File: src/rtl/mc_control_unit.sv
// Multi-cycle MIPS-subset control unit: an 8-state Moore/Mealy sequencer with a sticky halt flag.
// All control outputs decode combinationally from the current state, the opcode and the ALU/memory flags.
module mc_control_unit (
    input  logic       clk,
    input  logic       rst,
    input  logic [5:0] opcode,
    input  logic       zero,
    input  logic       sign,
    input  logic       mem_ready,
    output logic       PCWre,
    output logic [1:0] PCSrc,
    output logic       IRWre,
    output logic       RegWre,
    output logic [1:0] RegDst,
    output logic       WrRegDSrc,
    output logic       DBDataSrc,
    output logic       ALUSrcA,
    output logic       ALUSrcB,
    output logic       ExtSel,
    output logic [2:0] ALUOp,
    output logic       mRD,
    output logic       mWR,
    output logic [2:0] state
);

    localparam int unsigned OPW = 6;

    localparam logic [OPW-1:0] OP_ADD  = 6'b000000;
    localparam logic [OPW-1:0] OP_SUB  = 6'b000001;
    localparam logic [OPW-1:0] OP_ADDI = 6'b000010;
    localparam logic [OPW-1:0] OP_OR   = 6'b010000;
    localparam logic [OPW-1:0] OP_AND  = 6'b010001;
    localparam logic [OPW-1:0] OP_ORI  = 6'b010010;
    localparam logic [OPW-1:0] OP_SLL  = 6'b011000;
    localparam logic [OPW-1:0] OP_SLT  = 6'b100110;
    localparam logic [OPW-1:0] OP_SW   = 6'b110000;
    localparam logic [OPW-1:0] OP_LW   = 6'b110001;
    localparam logic [OPW-1:0] OP_BEQ  = 6'b110100;
    localparam logic [OPW-1:0] OP_BNE  = 6'b110101;
    localparam logic [OPW-1:0] OP_BLTZ = 6'b110110;
    localparam logic [OPW-1:0] OP_J    = 6'b111000;
    localparam logic [OPW-1:0] OP_JR   = 6'b111001;
    localparam logic [OPW-1:0] OP_JAL  = 6'b111010;
    localparam logic [OPW-1:0] OP_HALT = 6'b111111;

    typedef enum logic [2:0] {
        S_IF     = 3'b000,
        S_ID     = 3'b001,
        S_EXE_AL = 3'b010,
        S_WB_AL  = 3'b011,
        S_EXE_BR = 3'b100,
        S_EXE_LS = 3'b101,
        S_MEM    = 3'b110,
        S_WB_LD  = 3'b111
    } state_t;

    state_t r_state;
    state_t w_next;
    logic   r_halted;
    logic   w_set_halt;
    logic   w_is_itype;

    // State and halt flag; halt is only cleared by reset.
    always_ff @(posedge clk or posedge rst) begin
        if (rst) begin
            r_state  <= S_IF;
            r_halted <= 1'b0;
        end else begin
            r_state <= w_next;
            if (w_set_halt) begin
                r_halted <= 1'b1;
            end
        end
    end

    assign state      = r_state;
    assign w_is_itype = (opcode == OP_ADDI) || (opcode == OP_ORI);

    // Next-state and control decode.
    always_comb begin
        w_next     = r_state;
        w_set_halt = 1'b0;
        PCWre      = 1'b0;
        PCSrc      = 2'b00;
        IRWre      = 1'b0;
        RegWre     = 1'b0;
        RegDst     = 2'b00;
        WrRegDSrc  = 1'b0;
        DBDataSrc  = 1'b0;
        ALUSrcA    = 1'b0;
        ALUSrcB    = 1'b0;
        ExtSel     = 1'b0;
        ALUOp      = 3'b000;
        mRD        = 1'b0;
        mWR        = 1'b0;

        case (r_state)
            S_IF: begin
                IRWre  = 1'b1;
                w_next = S_ID;
            end

            S_ID: begin
                if (r_halted) begin
                    w_next = S_ID;
                end else begin
                    case (opcode)
                        OP_J: begin
                            PCWre  = 1'b1;
                            PCSrc  = 2'b11;
                            w_next = S_IF;
                        end
                        OP_JR: begin
                            PCWre  = 1'b1;
                            PCSrc  = 2'b10;
                            w_next = S_IF;
                        end
                        OP_JAL: begin
                            PCWre  = 1'b1;
                            PCSrc  = 2'b11;
                            RegWre = 1'b1;
                            RegDst = 2'b00;
                            w_next = S_IF;
                        end
                        OP_BEQ, OP_BNE, OP_BLTZ: w_next = S_EXE_BR;
                        OP_LW, OP_SW:            w_next = S_EXE_LS;
                        OP_ADD, OP_SUB, OP_ADDI, OP_OR, OP_AND, OP_ORI, OP_SLL, OP_SLT:
                            w_next = S_EXE_AL;
                        OP_HALT: begin
                            w_set_halt = 1'b1;
                            w_next     = S_ID;
                        end
                        default: begin
                            // Unknown opcodes retire as a two-cycle nop.
                            PCWre  = 1'b1;
                            PCSrc  = 2'b00;
                            w_next = S_IF;
                        end
                    endcase
                end
            end

            S_EXE_AL: begin
                case (opcode)
                    OP_SUB: ALUOp = 3'b001;
                    OP_ADDI: begin
                        ALUOp   = 3'b000;
                        ALUSrcB = 1'b1;
                        ExtSel  = 1'b1;
                    end
                    OP_OR:  ALUOp = 3'b011;
                    OP_AND: ALUOp = 3'b100;
                    OP_ORI: begin
                        ALUOp   = 3'b011;
                        ALUSrcB = 1'b1;
                    end
                    OP_SLL: begin
                        ALUOp   = 3'b010;
                        ALUSrcA = 1'b1;
                    end
                    OP_SLT:  ALUOp = 3'b101;
                    default: ALUOp = 3'b000;
                endcase
                w_next = S_WB_AL;
            end

            S_WB_AL: begin
                RegWre    = 1'b1;
                WrRegDSrc = 1'b1;
                DBDataSrc = 1'b0;
                RegDst    = w_is_itype ? 2'b01 : 2'b10;
                PCWre     = 1'b1;
                PCSrc     = 2'b00;
                w_next    = S_IF;
            end

            S_EXE_BR: begin
                ALUOp  = 3'b001;
                ExtSel = 1'b1;
                PCWre  = 1'b1;
                if (((opcode == OP_BEQ) && zero) || ((opcode == OP_BNE) && !zero) ||
                    ((opcode == OP_BLTZ) && sign)) begin
                    PCSrc = 2'b01;
                end
                w_next = S_IF;
            end

            S_EXE_LS: begin
                ALUOp   = 3'b000;
                ALUSrcB = 1'b1;
                ExtSel  = 1'b1;
                w_next  = S_MEM;
            end

            S_MEM: begin
                mRD = (opcode == OP_LW);
                mWR = (opcode == OP_SW);
                // Strobes stay up until the memory acknowledges.
                if (mem_ready) begin
                    if (opcode == OP_LW) begin
                        w_next = S_WB_LD;
                    end else begin
                        PCWre  = (opcode == OP_SW);
                        w_next = S_IF;
                    end
                end
            end

            S_WB_LD: begin
                RegWre    = 1'b1;
                WrRegDSrc = 1'b1;
                DBDataSrc = 1'b1;
                RegDst    = 2'b01;
                PCWre     = 1'b1;
                PCSrc     = 2'b00;
                w_next    = S_IF;
            end

            default: w_next = S_IF;
        endcase
    end

endmodule

File: config.mk
export PLATFORM = ihp-sg13g2
export DESIGN_NAME = mc_control_unit
export DESIGN_NICKNAME = d
export VERILOG_FILES = /design/src/rtl/mc_control_unit.sv
export SDC_FILE = /design/constraint.sdc
export NUM_CORES = 1
export LEC_CHECK = 0
export BUFFER_PORTS_ARGS = -buffer_cell sg13g2_buf_1
export CAP_MARGIN = 20
export CORE_AREA = 20 20 83 86
export DETAILED_ROUTE_END_ITERATION = 8
export DIE_AREA = 0 0 103 106
export GPL_ROUTABILITY_DRIVEN = 0
export PLACE_DENSITY = 0.57
export SLEW_MARGIN = 25
export SYNTH_ARGS = -nofsm -noshare
export SYNTH_HDL_FRONTEND = slang
export SYNTH_SLANG_ARGS = --single-unit
File: constraint.sdc
create_clock -name clk -period 1.4 [get_ports clk]
set_input_delay 0.28 -clock clk [delete_from_list [all_inputs] [get_ports clk]]
set_output_delay 0.28 -clock clk [all_outputs]
set_load 0.005 [all_outputs]
File: ihp-sg13g2_excerpts/config.mk
# From ihp-sg13g2/config.mk (excerpt)
# The design's config.mk overrides what is set with ?=.
export DONT_USE_CELLS += \
sg13g2_lgcp_1 \
sg13g2_sighold \
sg13g2_slgcp_1 \
sg13g2_dfrbp_2
export CORE_MARGIN ?= 17.5
export PLACE_DENSITY ?= 0.65
export MIN_ROUTING_LAYER    ?= Metal2
export MAX_ROUTING_LAYER    ?= Metal5
File: ihp-sg13g2_excerpts/tech.lef
# From ihp-sg13g2/lef/sg13g2_tech.lef (excerpt)
LAYER Metal1
  TYPE ROUTING ;
  DIRECTION HORIZONTAL ;
  PITCH 0.42 ;
  WIDTH 0.16 ;
END Metal1
LAYER Metal2
  TYPE ROUTING ;
  DIRECTION VERTICAL ;
  PITCH 0.48 ;
  WIDTH 0.20 ;
END Metal2
LAYER Metal3
  TYPE ROUTING ;
  DIRECTION HORIZONTAL ;
  PITCH 0.42 ;
  WIDTH 0.20 ;
END Metal3
LAYER Metal4
  TYPE ROUTING ;
  DIRECTION VERTICAL ;
  PITCH 0.48 ;
  WIDTH 0.20 ;
END Metal4
LAYER Metal5
  TYPE ROUTING ;
  DIRECTION HORIZONTAL ;
  PITCH 0.42 ;
  WIDTH 0.20 ;
END Metal5
# From ihp-sg13g2/lef/sg13g2_stdcell.lef (excerpt)
SITE CoreSite
  CLASS CORE ;
  SIZE 0.48 BY 3.78 ;
END CoreSite
File: ihp-sg13g2_excerpts/setRC.tcl
# From ihp-sg13g2/setRC.tcl (excerpt)
# Resistance in kohm and capacitance in pF, per um of wire. Final timing uses extracted values instead.
set_layer_rc -layer Metal2 -resistance 2.53519E-03 -capacitance 1.69121E-04
set_layer_rc -layer Metal3 -resistance 1.54329E-03 -capacitance 1.82832E-04
set_layer_rc -layer Metal4 -resistance 6.31424E-04 -capacitance 1.66454E-04
set_layer_rc -layer Metal5 -resistance 6.84051E-04 -capacitance 8.57431E-05
set_wire_rc -signal -resistance 2.07259E-03 -capacitance 1.73072E-04
set_wire_rc -clock -resistance 2.48603E-03 -capacitance 1.44812E-04
File: ihp-sg13g2_excerpts/cells.lib
/* Parts of the Liberty data used for synthesis and timing (excerpt, values as in the source). It
   holds, for a selection of cell families, the type with the most instances after synthesis of run
   1. It also covers part of the worst setup path after synthesis of run 1. Some of that path's arcs
   have their delay table, in full. The other tables are samples, cut to their first index points.
   Other cells, attributes and tables are omitted. */
/* ihp-sg13g2/lib/sg13g2_stdcell_typ_1p20V_25C.lib */
library (sg13g2_stdcell_typ_1p20V_25C) {
  delay_model : table_lookup;
  capacitive_load_unit (1,pf);
  leakage_power_unit : "1pW";
  time_unit : "1ns";
  voltage_unit : "1V";
  nom_temperature : 25;
  nom_voltage : 1.2;
  operating_conditions (sg13g2_stdcell_typ_1p20V_25C) {
    process : 1;
    temperature : 25;
    voltage : 1.2;
  }
  power_lut_template (POWER_7x7ds1) {
    variable_1 : input_transition_time;
    variable_2 : total_output_net_capacitance;
  }
  lu_table_template (TIMING_DELAY_7x7ds1) {
    variable_1 : input_net_transition;
    variable_2 : total_output_net_capacitance;
  }
  cell (sg13g2_a21oi_1) {
    area : 9.072;
    cell_leakage_power : 114.477;
    pin (Y) {
      direction : "output";
      function : "!((A1*A2)+B1)";
      max_capacitance : 0.3;
    }
    pin (A1) {
      direction : "input";
      capacitance : 0.00301392;
    }
    pin (A2) {
      direction : "input";
      capacitance : 0.00304949;
    }
    pin (B1) {
      direction : "input";
      capacitance : 0.00287829;
    }
  }
  cell (sg13g2_dfrbpq_1) {
    area : 48.9888;
    pin (Q) {
      direction : "output";
      function : "IQ";
      max_capacitance : 0.3;
      timing () {
        related_pin : "CLK";
        timing_sense : non_unate;
        timing_type : rising_edge;
        cell_rise (TIMING_DELAY_7x7ds1) {
          index_1 ("0.0186, 0.0966, 0.174, 0.3294, 0.6408, 1.263, 2.5074");
          index_2 ("0.001, 0.0234, 0.039, 0.0648, 0.108, 0.18, 0.3");
          values ( \
            "0.156312, 0.221556, 0.264872, 0.336742, 0.456284, 0.655461, 0.98727", \
            "0.193883, 0.259702, 0.303134, 0.374646, 0.494267, 0.693571, 1.02603", \
            "0.219552, 0.28525, 0.328671, 0.400172, 0.519756, 0.718981, 1.05283", \
            "0.258003, 0.323679, 0.367198, 0.438686, 0.558207, 0.75734, 1.0894", \
            "0.313349, 0.378983, 0.422406, 0.494019, 0.613563, 0.812697, 1.14462", \
            "0.389671, 0.455303, 0.498808, 0.570266, 0.689911, 0.889149, 1.22102", \
            "0.492522, 0.55849, 0.601935, 0.673454, 0.793027, 0.992345, 1.32417" \
          );
        }
      }
    }
    pin (CLK) {
      direction : "input";
      capacitance : 0.00276968;
    }
    pin (D) {
      direction : "input";
      capacitance : 0.00141962;
    }
    pin (RESET_B) {
      direction : "input";
      capacitance : 0.00508666;
    }
    ff (IQ,IQN) {
      clear : "RESET_B'";
      clocked_on : "CLK";
      next_state : "D";
    }
  }
  cell (sg13g2_inv_1) {
    area : 5.4432;
    cell_leakage_power : 63.0032;
    pin (Y) {
      direction : "output";
      function : "!(A)";
      max_capacitance : 0.3;
    }
    pin (A) {
      direction : "input";
      capacitance : 0.00286745;
    }
  }
  cell (sg13g2_nand2b_1) {
    area : 9.072;
    cell_leakage_power : 128.618;
    pin (Y) {
      direction : "output";
      function : "!(!A_N*B)";
      max_capacitance : 0.3;
    }
    pin (A_N) {
      direction : "input";
      capacitance : 0.00224218;
    }
    pin (B) {
      direction : "input";
      capacitance : 0.00302537;
    }
  }
  cell (sg13g2_nor2_1) {
    area : 7.2576;
    cell_leakage_power : 82.9235;
    pin (Y) {
      direction : "output";
      function : "!(A+B)";
      max_capacitance : 0.3;
    }
    pin (A) {
      direction : "input";
      capacitance : 0.00304068;
    }
    pin (B) {
      direction : "input";
      capacitance : 0.00291906;
    }
  }
  cell (sg13g2_nor2b_2) {
    area : 12.7008;
    pin (Y) {
      direction : "output";
      function : "!(A+!B_N)";
      max_capacitance : 0.6;
      timing () {
        related_pin : "B_N";
        timing_sense : positive_unate;
        timing_type : combinational;
        cell_rise (TIMING_DELAY_7x7ds1) {
          index_1 ("0.0186, 0.0966, 0.174, 0.3294, 0.6408, 1.263, 2.5074");
          index_2 ("0.001, 0.0468, 0.078, 0.1296, 0.216, 0.36, 0.6");
          values ( \
            "0.0785573, 0.213982, 0.30378, 0.452294, 0.700361, 1.11411, 1.80351", \
            "0.116584, 0.252127, 0.34221, 0.490906, 0.739416, 1.15316, 1.84362", \
            "0.14183, 0.278166, 0.368214, 0.51686, 0.765546, 1.17908, 1.86885", \
            "0.178896, 0.316831, 0.406917, 0.555457, 0.803968, 1.21797, 1.90772", \
            "0.230183, 0.372619, 0.462722, 0.611102, 0.859727, 1.27363, 1.96328", \
            "0.299348, 0.451771, 0.541562, 0.690273, 0.938432, 1.35275, 2.04218", \
            "0.39223, 0.563752, 0.653312, 0.801278, 1.05065, 1.46385, 2.15312" \
          );
        }
      }
    }
    pin (A) {
      direction : "input";
      capacitance : 0.00567165;
    }
    pin (B_N) {
      direction : "input";
      capacitance : 0.00268047;
    }
  }
  cell (sg13g2_o21ai_1) {
    area : 9.072;
    cell_leakage_power : 126.64;
    pin (Y) {
      direction : "output";
      function : "!((A1+A2)*B1)";
      max_capacitance : 0.3;
      internal_power () {
        related_pin : "B1";
        rise_power (POWER_7x7ds1) {
          index_1 ("0.0186, 0.0966");
          index_2 ("0.001, 0.0234, 0.039");
          values ( \
            "0.00172614, 0.00224959, 0.00224182", \
            "0.00156982, 0.00200902, 0.00204874" \
          );
        }
      }
    }
    pin (A1) {
      direction : "input";
      capacitance : 0.00337155;
    }
    pin (A2) {
      direction : "input";
      capacitance : 0.0033406;
    }
    pin (B1) {
      direction : "input";
      capacitance : 0.00320963;
    }
  }
}
* Word level (Yosys, flattened, before mapping)
Index checks and enable logic that the tools add are counted.
Widths: inputs -> output; s select.
** Operators by class
- Muxes and demuxes :: 35
- Reduce and logical (&&, ||, !) cells :: 19
- Equal/unequal tests :: 24
** Operator list (count)
- $eq 6x6->1 const B :: 10
- $eq 6x5->1 const B :: 4
- $mux 1 :: 19
- $pmux 3 s6 :: 1
- $pmux 3 s5 :: 1
- $reduce_or 14->1 :: 1
- $eq 3x3->1 const B :: 4
- $pmux 2 s2 :: 3
- $pmux 3 s4 :: 1
- $reduce_or 2->1 :: 6
- $mux 3 :: 3
- $reduce_or 8->1 :: 1
- $eq 3x2->1 const B :: 2
- $eq 6x1->1 const B :: 1
- $eq 6x2->1 const B :: 1
- $logic_not 6->1 :: 1
- $pmux 1 s2 :: 3
- $pmux 3 s2 :: 1
- $reduce_or 3->1 :: 2
- $mux 2 :: 2
- $eq 3x1->1 const B :: 1
- $logic_and 1x1->1 :: 3
- $logic_not 3->1 :: 1
- $logic_or 1x1->1 :: 3
- 3 further kinds :: 3
** Storage, ports and cells
- Output and inout bits :: 20
- Input bits :: 11
- Bits in registers :: 4
- Word-level logic and storage cells :: 80

* Depth between registers and ports, before layout
Gate-level depths: netlist of run 1.
- Depth in word-level cells :: 6
- Mapped depth :: 6
- Depth with buffers taken out :: 5

* Least setup slack after synthesis of run 1
Ideal clock, no wire load.
- Kind :: register -> output
- From :: reg r_state[0] (netlist: state[0])
- To :: out PCSrc[0]
- Arrival time :: 946 ps
- Setup slack :: 174 ps
- Cell stages (with the launch flop) :: 6
- Path buffers :: 0
- Cells stage by stage :: dfrbpq_1 nor2b_2 nor2b_2 and4_1 nand3b_1 o21ai_1
** On the way
- Longest elaborated chain between the ends :: 2
** RTL lines
- from (decl) :: RTL line 57 : state_t r_state;
- from (signal assigned) :: RTL line 69 : r_state <= w_next;
- $eq 3x3->1 / $eq 3x1->1 (equally long branches) :: RTL line 97 : case (r_state)
- $pmux 2 s2 * :: RTL line 97
- to (decl) :: RTL line 11 : output logic [1:0] PCSrc,
Every way passes the cells marked *; elsewhere a longest branch is shown, timed or not.

* Final worst setup path of run 1
- From :: in opcode[5]
- To :: out PCWre
** On the way
- Longest elaborated chain between the ends :: 5
** RTL lines
- from (decl) :: RTL line 6 : input logic [5:0] opcode,
- $eq 6x2->1 (tied with other cells) :: RTL line 107 : case (opcode)
- $reduce_or 14->1 (no source line)
- $mux 1 :: RTL line 107
- $mux 1 :: RTL line 104 : if (r_halted) begin
- $pmux 1 s3 * :: RTL line 97
- to (decl) :: RTL line 10 : output logic PCWre,
Marks and branches as above.

* Use of the excerpt's cells after synthesis of run 1
** Instances and area
- o21ai_1 :: count 10, area of all instances 90.7 um^2
- nor2_1 :: count 10, area of all instances 72.6 um^2
- a21oi_1 :: count 9, area of all instances 81.6 um^2
- nand2b_1 :: count 8, area of all instances 72.6 um^2
- inv_1 :: count 7, area of all instances 38.1 um^2
- dfrbpq_1 :: count 4, area of all instances 196.0 um^2
- nor2b_2 :: count 2, area of all instances 25.4 um^2
- types not in the excerpt (18) :: count 51, area of all instances 607.7 um^2
- total :: count 101, area of all instances 1184.7 um^2

* Worst setup path after synthesis of run 1, arc by arc
Ideal clock, no wire load.
** Launch
- Kind :: register -> output
- Launch clock arrival :: 0.0000 ns
** Arcs
- dfrbpq_1 :: timing arc CLK -> Q, edges rise -> rise, input slew 0.0000 ns, fanout 10, output load 0.0303 pF, arc delay 0.2316 ns, arrival at the output 0.2316 ns
- nor2b_2 :: timing arc B_N -> Y, edges rise -> rise, input slew 0.1307 ns, fanout 6, output load 0.0178 pF, arc delay 0.1775 ns, arrival at the output 0.4091 ns
- nor2b_2 :: timing arc B_N -> Y, edges rise -> rise, input slew 0.0921 ns, fanout 2, output load 0.0057 pF, arc delay 0.1282 ns, arrival at the output 0.5373 ns
- and4_1 :: timing arc D -> X, edges rise -> rise, input slew 0.0434 ns, fanout 2, output load 0.0062 pF, arc delay 0.1680 ns, arrival at the output 0.7052 ns
- nand3b_1 :: timing arc C -> Y, edges rise -> fall, input slew 0.0512 ns, fanout 3, output load 0.0091 pF, arc delay 0.1208 ns, arrival at the output 0.8261 ns
- o21ai_1 :: timing arc A2 -> Y, edges fall -> rise, input slew 0.1041 ns, fanout 1, output load 0.0050 pF, arc delay 0.1194 ns, arrival at the output 0.9455 ns
** End of the path
- Arrival time :: 0.9455 ns
- Data required time :: 1.1200 ns
- Setup slack :: 0.1745 ns

==> results.py, run 1 <==
metrics = {
    "detailed_routing": {
        "wl_metal3_mm": 1.529,
        "drtAntennaViolNets": 0,
        "drc": 0,
        "wl_metal4_um": 57,
        "avgRoutedWirePerCell_um": 21.60,
        "dr.pass1.iters": 4,
        "top_layer_used": "Metal4",
        "drt_iter0_markers": 54,
        "vias_per_cell": 5.662,
        "routed_wirelength_mm": 3.391,
        "metal2Wirelength_mm": 1.804,
        "via_count": 889,
    },
    "sta": {
        "drv_fanout": 0,
        "tightest_slew_ns": 0.1871,
        "period_minus_slack_ns": 1.395,
        "setup_violations": 0,
        "fmax_mhz": 716.7,
        "relSlewSlack": 0.9254,
        "fin_worst_skew_ns": 0.0007087,
        "drv_slew": 0,
        "fin_crit_sh": 0.9967,
        "setup_ws_ns": 0.004634,
        "rsz0062_at_grt": "true",
        "hold_violations": 0,
        "whs_ns": 0.3461,
    },
    "clock_tree": {
        "cts_hold_buf": 0,
        "root_buffer": "buf_2",
        "clk_latency_ns": 0.14,
        "cts_htree_levels": 1,
        "clock-sinks": 4,
        "cts_buffers": 3,
        "clk_pin_slew_ns": 0.03,
        "cts_buffer_depth": 2,
        "cts_tree": "built",
    },
    "run_status": {
        "status": "completed",
    },
    "worst_hold_path": {
        "hp-class": "reg -> reg",
    },
    "job": {
        "maxCapViolations": 0,
    },
    "global_route": {
        "grt_max_degree": 9,
        "antenna_found_initial": 0,
        "grt-ovfl-total": 0,
        "grt_usage": 0.04296,
        "grt_first_pass_wirelength_mm": 5.191,
        "grt_pass1_vias": 858,
    },
    "placement": {
        "hpwlAfterDp_mm": 2.806,
        "io_buffers": 30,
        "dpl_worst_slack_ns": 0.004084,
    },
    "logic_synthesis": {
        "synth-main-ff-cell": "dfrbpq_1",
        "synth.area.top_cells": "dfrbpq_1, o21ai_1, a21oi_1, nand2b_1, nor2_1",
        "yosysUniqueCellTypes": 25,
        "yosys-top-cells-count": "nor2_1, o21ai_1, a21oi_1",
        "synth-seq-cells": 4,
        "ys_seq_area_frac": 0.1654,
        "yosysWarnings": 1,
        "synth.cell_area_mm2": 0.001185,
        "yosys.area.top_type": "dfrbpq_1",
        "synth_fp_nets": 112,
        "synthCells": 101,
        "syn_avg_cell_area_um2": 11.73,
        "yosysTopAreaCellShare": 0.1654,
    },
    "power_and_ir_drop": {
        "powerDensity_mw_per_mm2": 496.8,
        "peakVddDrop_mv": 3.368,
        "power.leakage_nw": 141.8,
    },
    "worst_setup_path": {
        "crit_path_top_delay_cell": "nor4_1",
        "required_ns": 1.12,
        "max_stage_delay_ns": 0.16,
        "critPathKind": "in -> out",
        "crit_chain": "buf_1, buf_1, nand2_1, nor4_1, buf_1, a21oi_1, nand3b_1, o21ai_1, buf_2",
        "setup.worst_path.start_class": "primary input",
        "cp_max_fo": 5,
        "worstPathArrival_ns": 1.12,
        "endpoint_kind": "primary output",
        "cp_common_cell": "buf_1",
    },
    "floorplan": {
        "dieHeight_um": 106,
        "rows": 16,
        "start_util": 0.3139,
        "die_area_mm2": 0.01092,
        "num_tap_cells": 0,
        "die_w_um": 103,
        "ios": 31,
        "core_mm2": 0.003774,
    },
    "layout": {
        "n_antenna_cell": 0,
        "drive_above_1_share": 0.1274,
        "num-fill-cells": 263,
        "fin_nets": 170,
        "syn_to_final_growth_pct": 31.85,
    },
}
## cells in the final DEF (no fill, tap or decap), drive strengths merged, types with 2 or more instances in the layout
cell type / count
buf: 63
o21ai: 10
nor2: 10
a21oi: 9
nand2b: 8
nand2: 8
nor3: 7
inv: 7
nor4: 6
nand3b: 5
dfrbpq: 4
nor2b: 4
a21o: 3
nand4: 3
nand3: 2
a22oi: 2
and2: 2
## area by class of cell
type                            instances  area [um^2]  share of cell area
Timing Repair Buffer                   60        471.7              0.3020
Inverter                                7        39.92             0.02555
Sequential cell                         4        196.0              0.1254
Clock buffer                            3        27.22             0.01742
Multi-Input combinational cell         83        827.4              0.5296
## critical path, delay by kind of cell
family | cells | cell delay (ns)
compound gates | 2 | 0.11
buf+inv | 4 | 0.39
simple gates | 3 | 0.32
## routing by layer
| metal | up-vias | GRT usage |
|---|---|---|
| Metal1 | 472 | - |
| Metal2 | 405 | 0.1090 |
| Metal3 | 12 | 0.06880 |
| Metal4 | 0 | 0 |
| Metal5 | - | 0 |
## sequential cells by signal, indices dropped and copies added (netlist names)
| signal | count |
|---|---|
| r_halted | 1 |
| state | 3 |
## power breakdown
part | internal [W] | switching, W | total (W)
registers | 0.000222 | 0.0000315 | 0.000254
logic | 0.000218 | 0.000233 | 0.000451
clock network | 0.0000418 | 0.0000295 | 0.0000714
## cell families after synthesis
group                  share of synthesized area
AND/OR/NAND/NOR                           0.4656
AO/OA/AOI/OAI                             0.1960
buffers and inverters                     0.1608
flip-flops                                0.1654
XOR/XNOR                                 0.01225
## timing repair
action | in CTS | in global routing
pin swaps | 2 | 1
gates cloned | 0 | 0
setup endpoints to repair | 4 | 13
gates resized for setup | 1 | 12
setup buffers | 3 | 1
## final timing paths
kind                                      start              endpoint  slack (ns)  depth (start not counted)
min in group asynchronous                   rst  state[2]$_DFFE_PP0P_        0.41                          2
hold / removal             r_halted$_DFFE_PP0P_  r_halted$_DFFE_PP0P_        0.35                          1
max in group asynchronous                   rst  state[0]$_DFFE_PP0P_        0.97                          2
setup / recovery                      opcode[5]                 PCWre       0.005                          9
hold reg to reg            r_halted$_DFFE_PP0P_  r_halted$_DFFE_PP0P_        0.35                          1
setup reg to reg           state[0]$_DFFE_PP0P_  r_halted$_DFFE_PP0P_        0.47                          6
## through the flow
stage	std cells	power, W	utilization	area, um^2	TNS [ns]
floorplan	101	0.0005780	-	1185	0
global placement	150	0.0006765	0.3822	1442	0
detailed placement	150	0.0006709	0.3822	1442	0
CTS	156	0.0007639	0.3957	1493	-0.0002353
global route	157	0.0008379	0.4139	1562	-0.3493
finish	157	0.0007761	0.4139	1562	0
No activity file was read; power rests on OpenSTA's default activity.
==> inputs of run 2 (changes only) <==
==> constraint.sdc (replaced) <==
create_clock -name clk -period 1.5 [get_ports clk]
set_input_delay 0.3 -clock clk [delete_from_list [all_inputs] [get_ports clk]]
set_output_delay 0.3 -clock clk [all_outputs]
set_load 0.005 [all_outputs]
==> results.py, run 2 (synthesis gave the netlist of run 1 again) <==
metrics = {
    "global_route": {
        "grt_usage": 0.04296,
        "grt_busiest_layer": "Metal2",
        "antenna_found_initial": 0,
        "grt_pass1_vias": 860,
        "grt_first_pass_wirelength_mm": 5.284,
        "grt_use_metal3": 0.06781,
        "grtUsagemetal2": 0.1103,
        "metal4_usage": 0,
        "grt_max_degree": 9,
        "grt-ovfl-total": 0,
    },
    "layout": {
        "multi_input_area_um2": 809.2,
        "num-fill-cells": 257,
        "syn_to_final_growth_pct": 21.75,
        "finalInstanceArea_mm2": 0.001442,
        "final_cell_mix": "buf_1, buf_2, nor2_1, o21ai_1, a21oi_1",
        "largest_reg_flops": 3,
        "register_area_um2": 197.8,
        "fin_nets": 159,
        "n_antenna_cell": 0,
        "layout_commonest_cell": "buf_1",
        "drive_above_1_share": 0.1096,
    },
    "sta": {
        "drv_fanout": 0,
        "rsz0062_at_grt": "true",
        "fmax_mhz": 685.8,
        "fin_crit_sh": 0.9721,
        "hold_violations": 0,
        "drv_slew": 0,
        "setup_violations": 0,
        "relSlewSlack": 0.9111,
        "fin_worst_skew_ns": 0.006003,
        "tightest_slew_ns": 0.2230,
        "period_minus_slack_ns": 1.458,
    },
    "worst_hold_path": {
        "hp-class": "reg -> reg",
    },
    "clock_tree": {
        "clk_latency_ns": 0.14,
        "cts_htree_levels": 1,
        "cts_hold_buf": 0,
        "clock-sinks": 4,
        "root_buffer": "buf_2",
        "cts_buffer_depth": 2,
        "cts_tree": "built",
        "cts_buffers": 3,
        "clk_pin_slew_ns": 0.03,
    },
    "detailed_routing": {
        "drtAntennaViolNets": 0,
        "dr.pass1.iters": 4,
        "routed_wirelength_mm": 3.288,
        "drt_iter0_markers": 77,
        "via_count": 863,
        "avgRoutedWirePerCell_um": 22.52,
        "vias_per_cell": 5.911,
        "drc": 0,
    },
    "placement": {
        "hpwlAfterDp_mm": 2.755,
        "dpl_cell_area_mm2": 0.001374,
        "io_buffers": 30,
    },
    "power_and_ir_drop": {
        "peakVddDrop_mv": 1.564,
        "powerDensity_mw_per_mm2": 489.8,
        "power_w": 0.0007065,
        "power.leakage_nw": 149.5,
    },
    "floorplan": {
        "die_w_um": 103,
        "start_util": 0.3139,
        "ios": 31,
        "dieHeight_um": 106,
        "num_tap_cells": 0,
        "core_mm2": 0.003774,
        "rows": 16,
        "die_area_mm2": 0.01092,
    },
    "worst_setup_path": {
        "critPathKind": "in -> out",
        "endpoint_kind": "primary output",
        "worstPathArrival_ns": 1.16,
        "setup.worst_path.start_class": "primary input",
        "required_ns": 1.20,
        "cp_max_fo": 6,
    },
    "run_status": {
        "status": "completed",
    },
    "job": {
        "maxCapViolations": 0,
    },
}
==> run 2: final timing paths <==
kind,start,end,slack [ns],depth (start not counted)
worst max-delay path,opcode[0],ALUOp[0],0.04,7
worst min-delay path,r_halted$_DFFE_PP0P_,r_halted$_DFFE_PP0P_,0.35,1
worst max register to register,state[0]$_DFFE_PP0P_,r_halted$_DFFE_PP0P_,0.61,5
worst min register to register,r_halted$_DFFE_PP0P_,r_halted$_DFFE_PP0P_,0.35,1
max in group asynchronous,rst,r_halted$_DFFE_PP0P_,1.04,2
min in group asynchronous,rst,state[2]$_DFFE_PP0P_,0.43,2
==> run 2: worst max-delay path: stages <==
cell      delay [ns]
buf_1           0.11
nand2b_1        0.12
nor4_1          0.22
nand3b_1        0.13
a21oi_1         0.12
a21o_1          0.09
buf_1           0.08
==> run 2: area by class of cell <==
| type | count | area share |
|---|---|---|
| multi-input cells | 83 | 0.5610 |
| flip-flops and latches | 4 | 0.1371 |
| clock buffers | 3 | 0.01887 |
| inverters | 7 | 0.02642 |
| repair buffers | 49 | 0.2566 |
==> run 2: repair_timing <==
action / CTS / global route
setup buffers: 0 / 2
endpoints found under the setup margin: 1 / 5
pin swaps: 0 / 4
resized for setup: 1 / 9
==> run 2: metal layers <==
layer | wire, um | share of wire | up-vias
Metal1 | - | - | 447
Metal2 | 1662 | 0.51 | 396
Metal3 | 1556 | 0.47 | 20
Metal4 | 69 | 0.021 | 0
Metal5 | 0 | 0 | -
==> run 2: power by group <==
part	switching [W]	internal, W
Clock	0.0000294	0.0000390
Combinational	0.000205	0.000194
Sequential	0.0000288	0.000210
Total	0.000263	0.000443
==> run 2: through the flow <==
step,setup TNS (ns),hold WS (ns),worst slack [ns],std cells,utilization
after CTS,0,0.3441,0.04078,144,0.3740
after global routing,-0.04120,0.3772,-0.02619,146,0.3822
final,0,0.3458,0.04183,146,0.3822
after floorplan,0,0.2997,0.2545,101,-
after global placement,0,0.3283,0.03688,141,0.3639
after detailed placement,-0.01071,0.3344,-0.01071,141,0.3639
